--- src/rtl/softmax_ctrl_pkg.sv ---
`default_nettype none
// ============================================================================
// softmax_ctrl_pkg : shared types and constants for the softmax sequencer.
// Revision: 1.0
// ============================================================================
package softmax_ctrl_pkg;

  typedef enum logic [2:0] {
    ST_IDLE       = 3'd0,
    ST_LUT_ADDR   = 3'd1,
    ST_LUT_WR     = 3'd2,
    ST_LUT_SETTLE = 3'd3,
    ST_EXEC       = 3'd4,
    ST_EXEC_WAIT  = 3'd5,
    ST_FETCH      = 3'd6,
    ST_DONE       = 3'd7
  } state_t;

  localparam logic [1:0] LUT_NONE = 2'd0;
  localparam logic [1:0] LUT_LSB  = 2'd1;
  localparam logic [1:0] LUT_MSB  = 2'd2;

  localparam logic [1:0] MODE_LSA = 2'd0;
  localparam logic [1:0] MODE_GSA = 2'd1;

  // Phase p loads LUT half code[p] from Q-memory word addr[p]
  localparam logic [1:0] LUT_ADDR_TBL [4] = '{2'd1, 2'd0, 2'd3, 2'd2};
  localparam logic [1:0] LUT_CODE_TBL [4] = '{LUT_LSB, LUT_LSB, LUT_MSB, LUT_MSB};

endpackage
`default_nettype wire

--- src/rtl/softmax_seq_ctrl_if.sv ---
`default_nettype none
// ============================================================================
// softmax_seq_ctrl_if : command strobes in, datapath control fields out.
// Revision: 1.0
// ============================================================================
interface softmax_seq_ctrl_if #(
  parameter int ADDR_W = 6
);
  logic              start;
  logic [1:0]        start_mode;
  logic              start_lut;
  logic              abort;

  logic [1:0]        mode;
  logic [1:0]        lut_wr;
  logic              qmem_rd;
  logic [ADDR_W-1:0] qkmem_add;
  logic              execute;
  logic              fetch;
  logic              busy;
  logic              done;
  logic              err;

  modport master (
    output start, start_mode, start_lut, abort,
    input  mode, lut_wr, qmem_rd, qkmem_add, execute, fetch, busy, done, err
  );

  modport slave (
    input  start, start_mode, start_lut, abort,
    output mode, lut_wr, qmem_rd, qkmem_add, execute, fetch, busy, done, err
  );
endinterface
`default_nettype wire

--- src/rtl/softmax_ctrl_cnt.sv ---
`default_nettype none
// ============================================================================
// softmax_ctrl_cnt : loadable down-counter with value and zero flag.
// Revision: 1.0
// ============================================================================
module softmax_ctrl_cnt #(
  parameter int CNT_W = 8
) (
  input  wire logic             clk,
  input  wire logic             reset,
  input  wire logic             i_load,
  input  wire logic [CNT_W-1:0] i_load_val,
  input  wire logic             i_dec,
  output logic      [CNT_W-1:0] o_val,
  output logic                  o_zero
);

  logic [CNT_W-1:0] r_cnt;

  always_ff @(posedge clk or posedge reset) begin
    if (reset) begin
      r_cnt <= '0;
    end else if (i_load) begin
      r_cnt <= i_load_val;
    end else if (i_dec) begin
      r_cnt <= r_cnt - CNT_W'(1);
    end
  end

  assign o_val  = r_cnt;
  assign o_zero = (r_cnt == '0);

endmodule
`default_nettype wire

--- src/rtl/softmax_seq_ctrl.sv ---
`default_nettype none
// ============================================================================
// softmax_seq_ctrl : runs LUT load / execute / fetch schedule from one start.
// Revision: 1.0
// ============================================================================
module softmax_seq_ctrl
  import softmax_ctrl_pkg::*;
#(
  parameter int LUT_SETTLE   = 8,
  parameter int EXEC_WAIT    = 30,
  parameter int FETCH_LEN    = 40,
  parameter int LSA_EXEC_LEN = 41,
  parameter int CNT_W        = 8,
  parameter int ADDR_W       = 6
) (
  input wire logic             clk,
  input wire logic             reset,
  softmax_seq_ctrl_if.slave    bus
);

  if (LUT_SETTLE < 0 || EXEC_WAIT < 0 || FETCH_LEN < 1 || LSA_EXEC_LEN < 1 ||
      LUT_SETTLE > 2**CNT_W || EXEC_WAIT > 2**CNT_W ||
      FETCH_LEN > 2**CNT_W || LSA_EXEC_LEN > 2**CNT_W) begin : g_bad_params
    $error("softmax_seq_ctrl: length parameter out of range for CNT_W");
  end

  localparam logic [CNT_W-1:0] c_settle_ld = (LUT_SETTLE > 0) ? CNT_W'(LUT_SETTLE - 1) : '0;
  localparam logic [CNT_W-1:0] c_wait_ld   = (EXEC_WAIT > 0)  ? CNT_W'(EXEC_WAIT - 1)  : '0;
  localparam logic [CNT_W-1:0] c_fetch_ld  = CNT_W'(FETCH_LEN - 1);
  localparam logic [CNT_W-1:0] c_lsa_ld    = CNT_W'(LSA_EXEC_LEN - 1);

  state_t           r_state;
  state_t           w_state_nxt;
  logic [1:0]       r_phase;
  logic [1:0]       w_phase_nxt;
  logic [1:0]       r_mode;
  logic             r_err;
  logic             w_accept;
  logic             w_reject;
  logic             w_cnt_load;
  logic [CNT_W-1:0] w_cnt_ld_val;
  logic             w_cnt_dec;
  logic [CNT_W-1:0] w_cnt_cur;
  logic             w_cnt_zero;
  logic             w_lut_state;

  softmax_ctrl_cnt #(.CNT_W(CNT_W)) u_cnt (
    .clk        (clk),
    .reset      (reset),
    .i_load     (w_cnt_load),
    .i_load_val (w_cnt_ld_val),
    .i_dec      (w_cnt_dec),
    .o_val      (w_cnt_cur),
    .o_zero     (w_cnt_zero)
  );

  always_ff @(posedge clk or posedge reset) begin
    if (reset) begin
      r_state <= ST_IDLE;
      r_phase <= 2'd0;
      r_mode  <= MODE_LSA;
      r_err   <= 1'b0;
    end else begin
      r_state <= w_state_nxt;
      r_phase <= w_phase_nxt;
      r_err   <= w_reject;
      if (w_accept) begin
        r_mode <= bus.start_mode;
      end
    end
  end

  always_comb begin
    w_state_nxt  = r_state;
    w_phase_nxt  = r_phase;
    w_accept     = 1'b0;
    w_reject     = 1'b0;
    w_cnt_load   = 1'b0;
    w_cnt_ld_val = '0;
    // Load takes priority inside the counter; a stale value outside counted states is harmless
    w_cnt_dec    = (w_cnt_cur != '0);

    case (r_state)
      ST_IDLE: begin
        if (bus.start) begin
          if (!bus.start_mode[1]) begin
            w_accept = 1'b1;
            if (bus.start_lut) begin
              w_state_nxt = ST_LUT_ADDR;
              w_phase_nxt = 2'd0;
            end else begin
              w_state_nxt  = ST_EXEC;
              w_cnt_load   = 1'b1;
              w_cnt_ld_val = (bus.start_mode == MODE_LSA) ? c_lsa_ld : '0;
            end
          end else begin
            w_reject = 1'b1;
          end
        end
      end
      ST_LUT_ADDR: w_state_nxt = ST_LUT_WR;
      ST_LUT_WR, ST_LUT_SETTLE: begin
        if (r_state == ST_LUT_WR && LUT_SETTLE > 0) begin
          w_state_nxt  = ST_LUT_SETTLE;
          w_cnt_load   = 1'b1;
          w_cnt_ld_val = c_settle_ld;
        end else if (r_state == ST_LUT_SETTLE && !w_cnt_zero) begin
          w_state_nxt = ST_LUT_SETTLE;
        end else if (r_phase == 2'd3) begin
          w_state_nxt  = ST_EXEC;
          w_cnt_load   = 1'b1;
          w_cnt_ld_val = (r_mode == MODE_LSA) ? c_lsa_ld : '0;
        end else begin
          w_state_nxt = ST_LUT_ADDR;
          w_phase_nxt = r_phase + 2'd1;
        end
      end
      ST_EXEC: begin
        if (r_mode == MODE_GSA) begin
          w_cnt_load = 1'b1;
          if (EXEC_WAIT > 0) begin
            w_state_nxt  = ST_EXEC_WAIT;
            w_cnt_ld_val = c_wait_ld;
          end else begin
            w_state_nxt  = ST_FETCH;
            w_cnt_ld_val = c_fetch_ld;
          end
        end else if (w_cnt_zero) begin
          w_state_nxt = ST_DONE;
        end
      end
      ST_EXEC_WAIT: begin
        if (w_cnt_zero) begin
          w_state_nxt  = ST_FETCH;
          w_cnt_load   = 1'b1;
          w_cnt_ld_val = c_fetch_ld;
        end
      end
      ST_FETCH: begin
        if (w_cnt_zero) begin
          w_state_nxt = ST_DONE;
        end
      end
      ST_DONE: w_state_nxt = ST_IDLE;
      default: w_state_nxt = ST_IDLE;
    endcase

    if (bus.abort && r_state != ST_IDLE) begin
      w_state_nxt = ST_IDLE;
      w_cnt_load  = 1'b0;
    end
  end

  assign w_lut_state = (r_state == ST_LUT_ADDR) || (r_state == ST_LUT_WR) ||
                       (r_state == ST_LUT_SETTLE);

  assign bus.mode      = r_mode;
  assign bus.qmem_rd   = w_lut_state;
  assign bus.qkmem_add = w_lut_state ? ADDR_W'(LUT_ADDR_TBL[r_phase]) : '0;
  assign bus.lut_wr    = (r_state == ST_LUT_WR) ? LUT_CODE_TBL[r_phase] : LUT_NONE;
  assign bus.execute   = (r_state == ST_EXEC);
  assign bus.fetch     = (r_state == ST_FETCH);
  assign bus.busy      = (r_state != ST_IDLE);
  assign bus.done      = (r_state == ST_DONE);
  assign bus.err       = r_err;

endmodule
`default_nettype wire

--- src/flat_wrapper.sv ---
// flat-port wrapper written by rule: the top's interface ports become plain ports
module softmax_seq_ctrl_flat import softmax_ctrl_pkg::*;
#(
  parameter int LUT_SETTLE   = 8,
  parameter int EXEC_WAIT    = 30,
  parameter int FETCH_LEN    = 40,
  parameter int LSA_EXEC_LEN = 41,
  parameter int CNT_W        = 8,
  parameter int ADDR_W       = 6
)
  (clk, reset, bus_start, bus_start_mode, bus_start_lut, bus_abort, bus_mode, bus_lut_wr, bus_qmem_rd, bus_qkmem_add, bus_execute, bus_fetch, bus_busy, bus_done, bus_err);
  softmax_seq_ctrl_if #(.ADDR_W(ADDR_W)) bus_i ();
  input wire logic clk;
  input wire logic reset;
  input wire logic [$bits(bus_i.start)-1:0] bus_start;
  input wire logic [$bits(bus_i.start_mode)-1:0] bus_start_mode;
  input wire logic [$bits(bus_i.start_lut)-1:0] bus_start_lut;
  input wire logic [$bits(bus_i.abort)-1:0] bus_abort;
  output wire logic [$bits(bus_i.mode)-1:0] bus_mode;
  output wire logic [$bits(bus_i.lut_wr)-1:0] bus_lut_wr;
  output wire logic [$bits(bus_i.qmem_rd)-1:0] bus_qmem_rd;
  output wire logic [$bits(bus_i.qkmem_add)-1:0] bus_qkmem_add;
  output wire logic [$bits(bus_i.execute)-1:0] bus_execute;
  output wire logic [$bits(bus_i.fetch)-1:0] bus_fetch;
  output wire logic [$bits(bus_i.busy)-1:0] bus_busy;
  output wire logic [$bits(bus_i.done)-1:0] bus_done;
  output wire logic [$bits(bus_i.err)-1:0] bus_err;
  assign bus_i.start = bus_start;
  assign bus_i.start_mode = bus_start_mode;
  assign bus_i.start_lut = bus_start_lut;
  assign bus_i.abort = bus_abort;
  assign bus_mode = bus_i.mode;
  assign bus_lut_wr = bus_i.lut_wr;
  assign bus_qmem_rd = bus_i.qmem_rd;
  assign bus_qkmem_add = bus_i.qkmem_add;
  assign bus_execute = bus_i.execute;
  assign bus_fetch = bus_i.fetch;
  assign bus_busy = bus_i.busy;
  assign bus_done = bus_i.done;
  assign bus_err = bus_i.err;
  softmax_seq_ctrl #(.LUT_SETTLE(LUT_SETTLE), .EXEC_WAIT(EXEC_WAIT), .FETCH_LEN(FETCH_LEN), .LSA_EXEC_LEN(LSA_EXEC_LEN), .CNT_W(CNT_W), .ADDR_W(ADDR_W)) u_core (.clk(clk), .reset(reset), .bus(bus_i));
endmodule
--- config.mk ---
export PLATFORM = asap7
export DESIGN_NAME = softmax_seq_ctrl_flat
export DESIGN_NICKNAME = d
export VERILOG_FILES = /design/src/rtl/softmax_ctrl_pkg.sv /design/src/rtl/softmax_seq_ctrl_if.sv /design/src/rtl/softmax_ctrl_cnt.sv /design/src/rtl/softmax_seq_ctrl.sv /design/src/flat_wrapper.sv
export SDC_FILE = /design/constraint.sdc
export NUM_CORES = 1
export LEC_CHECK = 0
export BUFFER_PORTS_ARGS = -buffer_cell BUFx2_ASAP7_75t_R
export CORE_ASPECT_RATIO = 1.2
export CORE_MARGIN = 1
export CORE_UTILIZATION = 45
export CORNER = TC
export CTS_CLUSTER_DIAMETER = 8
export DETAILED_ROUTE_END_ITERATION = 8
export PLACE_DENSITY = 0.73
export RECOVER_POWER = 25
export SLEW_MARGIN = 20
export SYNTH_ARGS = -nofsm -noshare
export SYNTH_HDL_FRONTEND = slang
export SYNTH_HIERARCHICAL = 1
export SYNTH_MINIMUM_KEEP_SIZE = 0
export SYNTH_SLANG_ARGS = --single-unit
--- constraint.sdc ---
# times in ps, capacitances in fF
create_clock -name clk -period 520 [get_ports clk]
set_input_delay 0 -clock clk [delete_from_list [all_inputs] [get_ports clk]]
set_output_delay 0 -clock clk [all_outputs]
set_load 1 [all_outputs]
Word-level counts from Yosys, hierarchy flattened
Index checks and enable logic that the tools add are counted.

Multiplexer cells: 55. Reduce and logical (&&, ||, !) cells: 16. Add/subtract/negate cells: 2. Bitwise operators: 1. Order comparisons: 1. Eq/ne operators: 18.

Operator list (number): two-way mux 8 bit (8); one-hot mux 8 bit (4 select lines) (1); two-way mux 3 bit (10); two-way mux 2 bit (12); one-hot mux 3 bit (7 select lines) (1); two-way mux 6 bit (3); two-way mux 1 bit (15); == test 3 bit, second input constant (4); inequality test 2 bit, second input constant (6); binary-select mux 2 bit (select 2 bit) (2); logical NOT 8 bit (1); nonzero test 8 bit (1); subtractor 8 x 1 -> 8 bit, second input constant (1); AND reduction 7 bit (1); == test 3 x 2 -> 1 bit, second input constant (2); inequality test 3 x 2 -> 1 bit, second input constant (2); two-way mux 5 bit (1); logical NOT 2 bit (2); one-hot mux 1 bit (4 select lines) (1); one-hot mux 2 bit (2 select lines) (1); nonzero test 2 bit (2); == test 3 x 1 -> 1 bit, second input constant (1); >= comparator 3 bit, second input constant (1); logical NOT 3 bit (1); 11 further kinds (13).

Input bits: 7. Flip-flop bits (word level): 16. Word-level logic and storage cells: 98.

Logic depth before layout (Yosys ltp)
Gate-level depths: netlist of the first run.

Depth in word-level cells: 8. Gate-level depth with buffers: 10. Gate-level depth less buffers: 9.

Modules after synthesis
The synthesis of the first run kept the hierarchy.

By module, submodules not included: softmax_seq_ctrl (instances 1, seq. area each 3.033 µm², area an instance 10.979 µm², cells an instance 93); softmax_ctrl_cnt (instances 1, seq. area each 3.033 µm², area an instance 7.567 µm², cells an instance 55).

Least setup slack after synthesis of the first run
OpenSTA, ideal clock, no wires.

Path type: flip-flop to flip-flop. From: register u_core.u_cnt.r_cnt[0], in the netlist u_core/u_cnt/o_val[0]. To: register u_core.u_cnt.r_cnt[6], in the netlist u_core/u_cnt/o_val[6]. Path buffers: 2. Arrival: 349.4 ps. Cell stages (with the launch flop): 11. Slack: 142.3 ps. Data required time: 491.6 ps. Cell sequence: DFFASRHQNx1 -> AND4x2 -> AND5x1 -> BUFx2 -> NAND2x1 -> OR3x1 -> OAI21x1 -> OA22x2 -> BUFx2 -> AOI211x1 -> AOI211x1.

Word-level cells in the longest chain between the ends: 8.

Ends and longest elaborated chain: start, declared (line softmax_ctrl_cnt.sv:18) `logic [CNT_W-1:0] r_cnt;`; start signal, assigned (line softmax_ctrl_cnt.sv:24) `r_cnt <= i_load_val;`; start signal, assigned (line softmax_ctrl_cnt.sv:26) `r_cnt <= r_cnt - CNT_W'(1);`; logical NOT 8 bit * (line softmax_ctrl_cnt.sv:31) `assign o_zero = (r_cnt == '0);`; named net u_core.w_cnt_zero (line softmax_seq_ctrl.sv:44) `logic w_cnt_zero;`; logical NOT 1 bit (line softmax_seq_ctrl.sv:107) `end else if (r_state == ST_LUT_SETTLE && !w_cnt_zero) begin`; logical AND 1 bit (line softmax_seq_ctrl.sv:107); two-way mux 1 bit (line softmax_seq_ctrl.sv:107); two-way mux 1 bit (line softmax_seq_ctrl.sv:103) `if (r_state == ST_LUT_WR && LUT_SETTLE > 0) begin`; one-hot mux 1 bit (4 select lines) * (line softmax_seq_ctrl.sv:83) `case (r_state)`; two-way mux 1 bit * (line softmax_seq_ctrl.sv:148) `if (bus.abort && r_state != ST_IDLE) begin`; named net u_core.w_cnt_load (line softmax_seq_ctrl.sv:40) `logic w_cnt_load;`; two-way mux 8 bit / nonzero test 2 bit (equally long branches).

The timed path passes the listed nets; every way through them passes the cells marked *. The select of a mux whose other input is x is not followed. A chain may end at the register's enable or synchronous reset.

Worst setup path after layout of the first run
From: register u_core.u_cnt.r_cnt[0], in the netlist u_core/u_cnt/o_val[0]. To: register u_core.u_cnt.r_cnt[7], in the netlist u_core/u_cnt/o_val[7].

Same word-level chain as after synthesis.

==> results.json, run 1 <==
{
  "fin_crit_ps": 416,
  "drc": 0,
  "wl_m2_um": 124,
  "final_common_cell": "BUFx2",
  "grt_pass1_vias": 1374,
  "ant_nets": 0,
  "fin_crit_sh": 0.801,
  "drv_cap": 0,
  "die-area_um2": 71.0,
  "gp_congestion": 0.537,
  "rsz0062_at_grt": "false",
  "hold_viol": 0,
  "die_h_um": 9.03,
  "cts_max_level": 1,
  "first_pass_iters": 4,
  "drtIter0Drc": 25,
  "hpwl_um": 282,
  "r2r_start": "u_core/u_cnt/o_val[0]$_DFFE_PP0P_",
  "worstRegToRegCells": 9,
  "via_count": 1389,
  "core_area_um2": 39.4,
  "ios": 23,
  "track_usage": 0.0659,
  "syn_inst": 148,
  "p_leak_nw": 15.7,
  "cts_root_buffer": "BUFx2",
  "grt_overflow_total": 0,
  "grt_first_pass_wirelength_um": 587,
  "drive_gt1_frac": 0.359,
  "clk_pin_slew_ps": 29,
  "insertion_delay_ps": 44,
  "num_rows": 25,
  "syn_area_um2": 18.5,
  "n_antenna_cell": 0,
  "yosysTopAreaCellShare": 0.327,
  "cp_top_family": "simple AND/OR/NAND/NOR gates",
  "maxSlewViolCount": 0,
  "synth_async_sr_flop_share": 1.00,
  "m3_length_um": 189,
  "critical_path_arrival_ps": 442,
  "setup_tns_ps": 0,
  "crit_fanout": 11,
  "ys_seq_area_frac": 0.327,
  "hp-class": "in -> async",
  "startpoint": "u_core/u_cnt/o_val[0]$_DFFE_PP0P_",
  "area_growth_pct": 22.3,
  "timing.fmax_ghz": 2.40,
  "worstPathCellList": "AND4x2 > AND5x1 > NAND2x1 > OR3x1 > OAI21x1 > OA22x2 > INVx1 > AND4x1 > AOI211x1",
  "powerDensity_nw_per_um2": 11000,
  "synth_area_leaders": "DFFASRHQNx1 (33%), INVx1 (5.9%), AND3x1 (5.7%)",
  "worst_pin_slew_ps": 120,
  "portBuffers": 18,
  "finClkSkew_ps": 3.78,
  "layout_common_cells": "BUFx2 (33), INVx1 (25), DFFASRHQNx1 (16), TIEHIx1 (16), AND3x1 (12)",
  "postSynthAreaPerCell_um2": 0.125,
  "dieWidth_um": 7.86,
  "clock_sinks": 16,
  "nets": 200,
  "via_per_inst": 5.74,
  "wl_um": 353,
  "critical_path_required_ps": 546,
  "path_buf_inv": 1,
  "synth.distinct_cells": 38,
  "slowest_delay_ps": 82,
  "cp_slowest_cell": "DFFASRHQNx1",
  "cts_tree": "done",
  "cts_buffers": 3,
  "crit_type": "reg -> reg",
  "peakVddDrop_uv": 4350,
  "finalSetupViolCount": 0,
  "start_util": 0.471,
  "final_util": 0.576,
  "power_mw": 0.251,
  "worstSetupStartpointType": "register",
  "yosys_warnings": 34,
  "grt_max_degree": 15,
  "cp.depth": 9,
  "maxSlewHeadroom": 0.624,
  "yosys.area.top_type": "DFFASRHQNx1",
  "clock_path_buffers": 2,
  "synth_ff_type": "DFFASRHQNx1",
  "synth-seq-cells": 16,
  "status": "finished, final reports clean",
  "wl_m4_um": 28,
  "cp-end-kind": "register",
  "wl_per_cell_um": 1.46
}
==> synthesized netlist by cell type, types with 3 or more instances <==
cell          n
INVx1        25
DFFASRHQNx1  16
AND3x1       12
AND2x2       10
AO21x1        9
BUFx2         8
OR3x1         7
AND4x1        6
OA21x2        5
AOI211x1      4
NOR2x1        4
AOI21x1       3
NAND2x1       3
OA22x2        3
XNOR2x2       3
==> timing repair <==
action                                 in CTS  in global routing
setup endpoints to repair                   0                  0
setup buffers                               0                  0
endpoints found under the hold margin      22                  0
resized for setup                           0                  0
hold buffers                               12                  0
==> logic make-up (layout without fill, tap and decap cells) <==
kind of cell           count (synthesis)  after routing  share of synthesized area
AO/OA/AOI/OAI                         33             33                      0.219
XOR/XNOR                               5              5                     0.0448
buffers and inverters                 36             61                      0.106
flip-flops                            16             16                      0.327
other                                  3             22                    0.00708
AND/OR/NAND/NOR                       55             55                      0.296
==> metal layers <==
layer / GRT usage / part of all wire / vias to the layer above
M7: 0 / 0 / -
M6: 0 / 0 / 0
M5: 0.0204 / 0.031 / 0
M4: 0.0200 / 0.079 / 14
M3: 0.148 / 0.54 / 58
M2: 0.129 / 0.35 / 752
M1: - / - / 565
==> flip-flops by register name (all words and copies together) (netlist names) <==
signal and count:
u_core/r_phase 2, u_core/r_state 3, u_core/bus.err 1, u_core/bus.mode 2, u_core/u_cnt/o_val 8
==> layout make-up <==
class	instances	area, um2
repair buffers	30	2.19
well taps	50	1.46
clock buffers	4	0.394
inverters	27	1.24
tie cells	22	0.962
multi-input cells	93	10.4
fillers	224	16.7
flip-flops and latches	16	6.07
==> power breakdown <==
part	switching, mW	internal (mW)	leakage (nW)
logic	0.0653	0.0773	12.6
registers	0.0282	0.0559	2.67
clock network	0.0114	0.0124	0.443
total	0.105	0.146	15.7
==> worst reg2reg max path, stage delays in order (launching register included) <==
cell and delay [ps]:
DFFASRHQNx1 82, AND4x2 56, AND5x1 64, NAND2x1 24, OR3x1 45, OAI21x1 13, OA22x2 40, INVx1 34
AND4x1 28, AOI211x1 14
==> path summary, 6_finish.rpt <==
check                                               endpoint  slack, ps
setup / recovery           u_core/u_cnt/o_val[7]$_DFFE_PP0P_        104
hold / removal                 u_core/r_state[0]$_DFFE_PP0P_          1
setup reg to reg           u_core/u_cnt/o_val[7]$_DFFE_PP0P_        104
hold reg to reg            u_core/u_cnt/o_val[7]$_DFFE_PP0P_         85
max in group asynchronous  u_core/u_cnt/o_val[3]$_DFFE_PP0P_        493
min in group clk                    u_core/bus.err$_DFF_PP0_          6
==> per-stage QoR <==
step | area, um2 | hold slack (ps) | setup WS [ps] | cells
4_1_cts | 22.7 | 1.72 | 105 | 242
3_5_place_dp | 21.4 | 18.1 | 104 | 226
6_report | 22.7 | 1.19 | 104 | 242
2_1_floorplan | 19.4 | -4.42 | 142 | 167
3_3_place_gp | 21.4 | 17.3 | 112 | 226
5_1_grt | 22.7 | 2.46 | 86.5 | 242
Power figures use the tool's default switching activity.
==> inputs of run 2 (changes only) <==
PLACE_DENSITY = 0.76   (was 0.73)
clock period = 337 ps   (was 520 ps; I/O delays follow)
==> run 2 against run 1 <==
Maximum frequency increased by 28%. Clock skew fell by 0.54 ps. Count of clock-buffer cells in the layout unchanged. First-iteration DRC count decreased by 48%. Critical path depth fell by 1. Combinational power grew 100%. Clock power grew 55%. Global-route usage grew 0.80 points. Final cell count grew 7.9%. Sequential cell count did not move.
==> results.json, run 2 (synthesis results as in run 1) <==
{
  "worst_pin_slew_ps": 70.9,
  "critical_path_arrival_ps": 355,
  "r2r-end": "u_core/u_cnt/o_val[5]$_DFFE_PP0P_",
  "cts_max_level": 1,
  "timing.fmax_ghz": 3.06,
  "cts_root_buffer": "BUFx2",
  "final_util": 0.625,
  "dieWidth_um": 7.86,
  "clock_sinks": 16,
  "cts_tree": "done",
  "peakVddDrop_uv": 7140,
  "worstRegToRegCells": 8,
  "min_to": "u_core/bus.err$_DFF_PP0_",
  "die-area_um2": 71.0,
  "path_buf_inv": 1,
  "ant_nets": 0,
  "hp-class": "in -> reg",
  "maxSlewViolCount": 0,
  "via_count": 1497,
  "slowest_delay_ps": 65,
  "clock_path_buffers": 2,
  "hold_start": "bus_start",
  "fin_crit_sh": 0.968,
  "grt_pass1_vias": 1481,
  "worstPathCellList": "AND4x2 > AND5x2 > AND4x1 > AO211x2 > OA22x2 > BUFx6f > AO21x1 > OA22x2",
  "start_util": 0.471,
  "crit_path_frequent_cell": "OA22x2",
  "grt_max_degree": 13,
  "finalSetupViolCount": 0,
  "drv_cap": 0,
  "maxSlewHeadroom": 0.779,
  "cp-end-kind": "register",
  "crit_type": "reg -> reg",
  "rsz0062_at_grt": "false",
  "num_rows": 25,
  "powerDensity_nw_per_um2": 17600,
  "hold_depth": 4,
  "insertion_delay_ps": 44,
  "finClkSkew_ps": 3.25,
  "n_antenna_cell": 0,
  "largest_reg_flops": 8,
  "cp_slowest_cell": "DFFASRHQNx1",
  "layout_common_cells": "BUFx2 (34), INVx1 (24), BUFx3 (17), DFFASRHQNx1 (16), TIEHIx1 (16)",
  "area_growth_pct": 32.6,
  "r2r_start": "u_core/u_cnt/o_val[0]$_DFFE_PP0P_",
  "nets": 219,
  "track_usage": 0.0739,
  "ios": 23,
  "drive_gt1_frac": 0.427,
  "p_leak_nw": 18.7,
  "die_h_um": 9.03,
  "drc": 0,
  "worstSetupStartpointType": "register",
  "crit_fanout": 6,
  "placed_cell_area_um2": 22.8,
  "grt_overflow_total": 0,
  "cp_top_family": "simple AND/OR/NAND/NOR gates",
  "clk_pin_slew_ps": 28,
  "hold_viol": 0,
  "status": "finished, final reports clean",
  "gp_congestion": 0.527,
  "final_common_cell": "BUFx2",
  "critical_path_required_ps": 365,
  "via_per_inst": 5.74,
  "core_area_um2": 39.4,
  "setup_tns_ps": 0,
  "rrSetupSlack_ps": 11,
  "design_area_um2": 24.6,
  "first_pass_iters": 4,
  "grt_first_pass_wirelength_um": 637,
  "fin_crit_ps": 326,
  "startpoint": "u_core/u_cnt/o_val[0]$_DFFE_PP0P_",
  "drtIter0Drc": 13,
  "wl_um": 403,
  "cts_buffers": 3,
  "hpwl_um": 319,
  "portBuffers": 18,
  "wl_per_cell_um": 1.54
}
[run 2: repair_timing]
| item | CTS | global route |
|---|---|---|
| hold buffers | 13 | 0 |
| setup buffers | 0 | 3 |
| resized for setup | 1 | 1 |
| endpoints found under the setup margin | 3 | 3 |
| endpoints found under the hold margin | 22 | 0 |
| pin swaps | 3 | 4 |
[run 2: power by group]
group	switching [mW]	leakage, nW	internal [mW]
logic	0.138	15.6	0.152
clock network	0.0177	0.443	0.0191
registers	0.0211	2.67	0.0862
[run 2: layout make-up]
cell class	count	area [um2]
Fill cell	217	14.8
Timing Repair Buffer	49	3.89
Sequential cell	16	6.07
Clock buffer	4	0.394
Multi-Input combinational cell	93	10.6
Inverter	27	1.27
Tap cell	50	1.46
Tie cell	22	0.962
[run 2: worst register-to-register path: cells and delay by family (launching register included)]
family | cells | stage delay, ps
AO/OA/AOI/OAI | 4 | 102
AND/OR/NAND/NOR | 3 | 120
flip-flops | 1 | 65
buffers and inverters | 1 | 24
[run 2: worst max-delay path by stage]
| stage | cells after the start | end |
|---|---|---|
| 5_1_grt | 8 | u_core/u_cnt/o_val[5]$_DFFE_PP0P_ |
| 2_1_floorplan | 10 | u_core/u_cnt/o_val[6]$_DFFE_PP0P_ |
| 6_report | 8 | u_core/u_cnt/o_val[5]$_DFFE_PP0P_ |
| 3_3_place_gp | 8 | u_core/u_cnt/o_val[7]$_DFFE_PP0P_ |
| 3_5_place_dp | 8 | u_core/u_cnt/o_val[6]$_DFFE_PP0P_ |
| 4_1_cts | 8 | u_core/u_cnt/o_val[5]$_DFFE_PP0P_ |
[run 2: per-stage QoR]
| step | power [mW] | hold WS [ps] | cells | setup slack [ps] |
|---|---|---|---|---|
| global placement | 0.375 | 17.5 | 241 | 10.6 |
| detailed placement | 0.381 | 18.1 | 241 | -0.307 |
| CTS | 0.424 | 2.86 | 258 | 0.862 |
| global route | 0.450 | 2.64 | 261 | 2.51 |
| floorplan | 0.320 | -4.42 | 167 | -22.0 |
| finish | 0.434 | 5.46 | 261 | 10.6 |
[run 2: routing by layer]
metal | routed length, um | track usage | share of wire | vias up
M7 | 0 | 0 | 0 | -
M6 | 0 | 0 | 0 | 0
M5 | 15 | 0.0284 | 0.037 | 0
M4 | 26 | 0.0194 | 0.065 | 18
M3 | 250 | 0.190 | 0.62 | 71
M2 | 111 | 0.113 | 0.28 | 805
M1 | - | - | - | 603
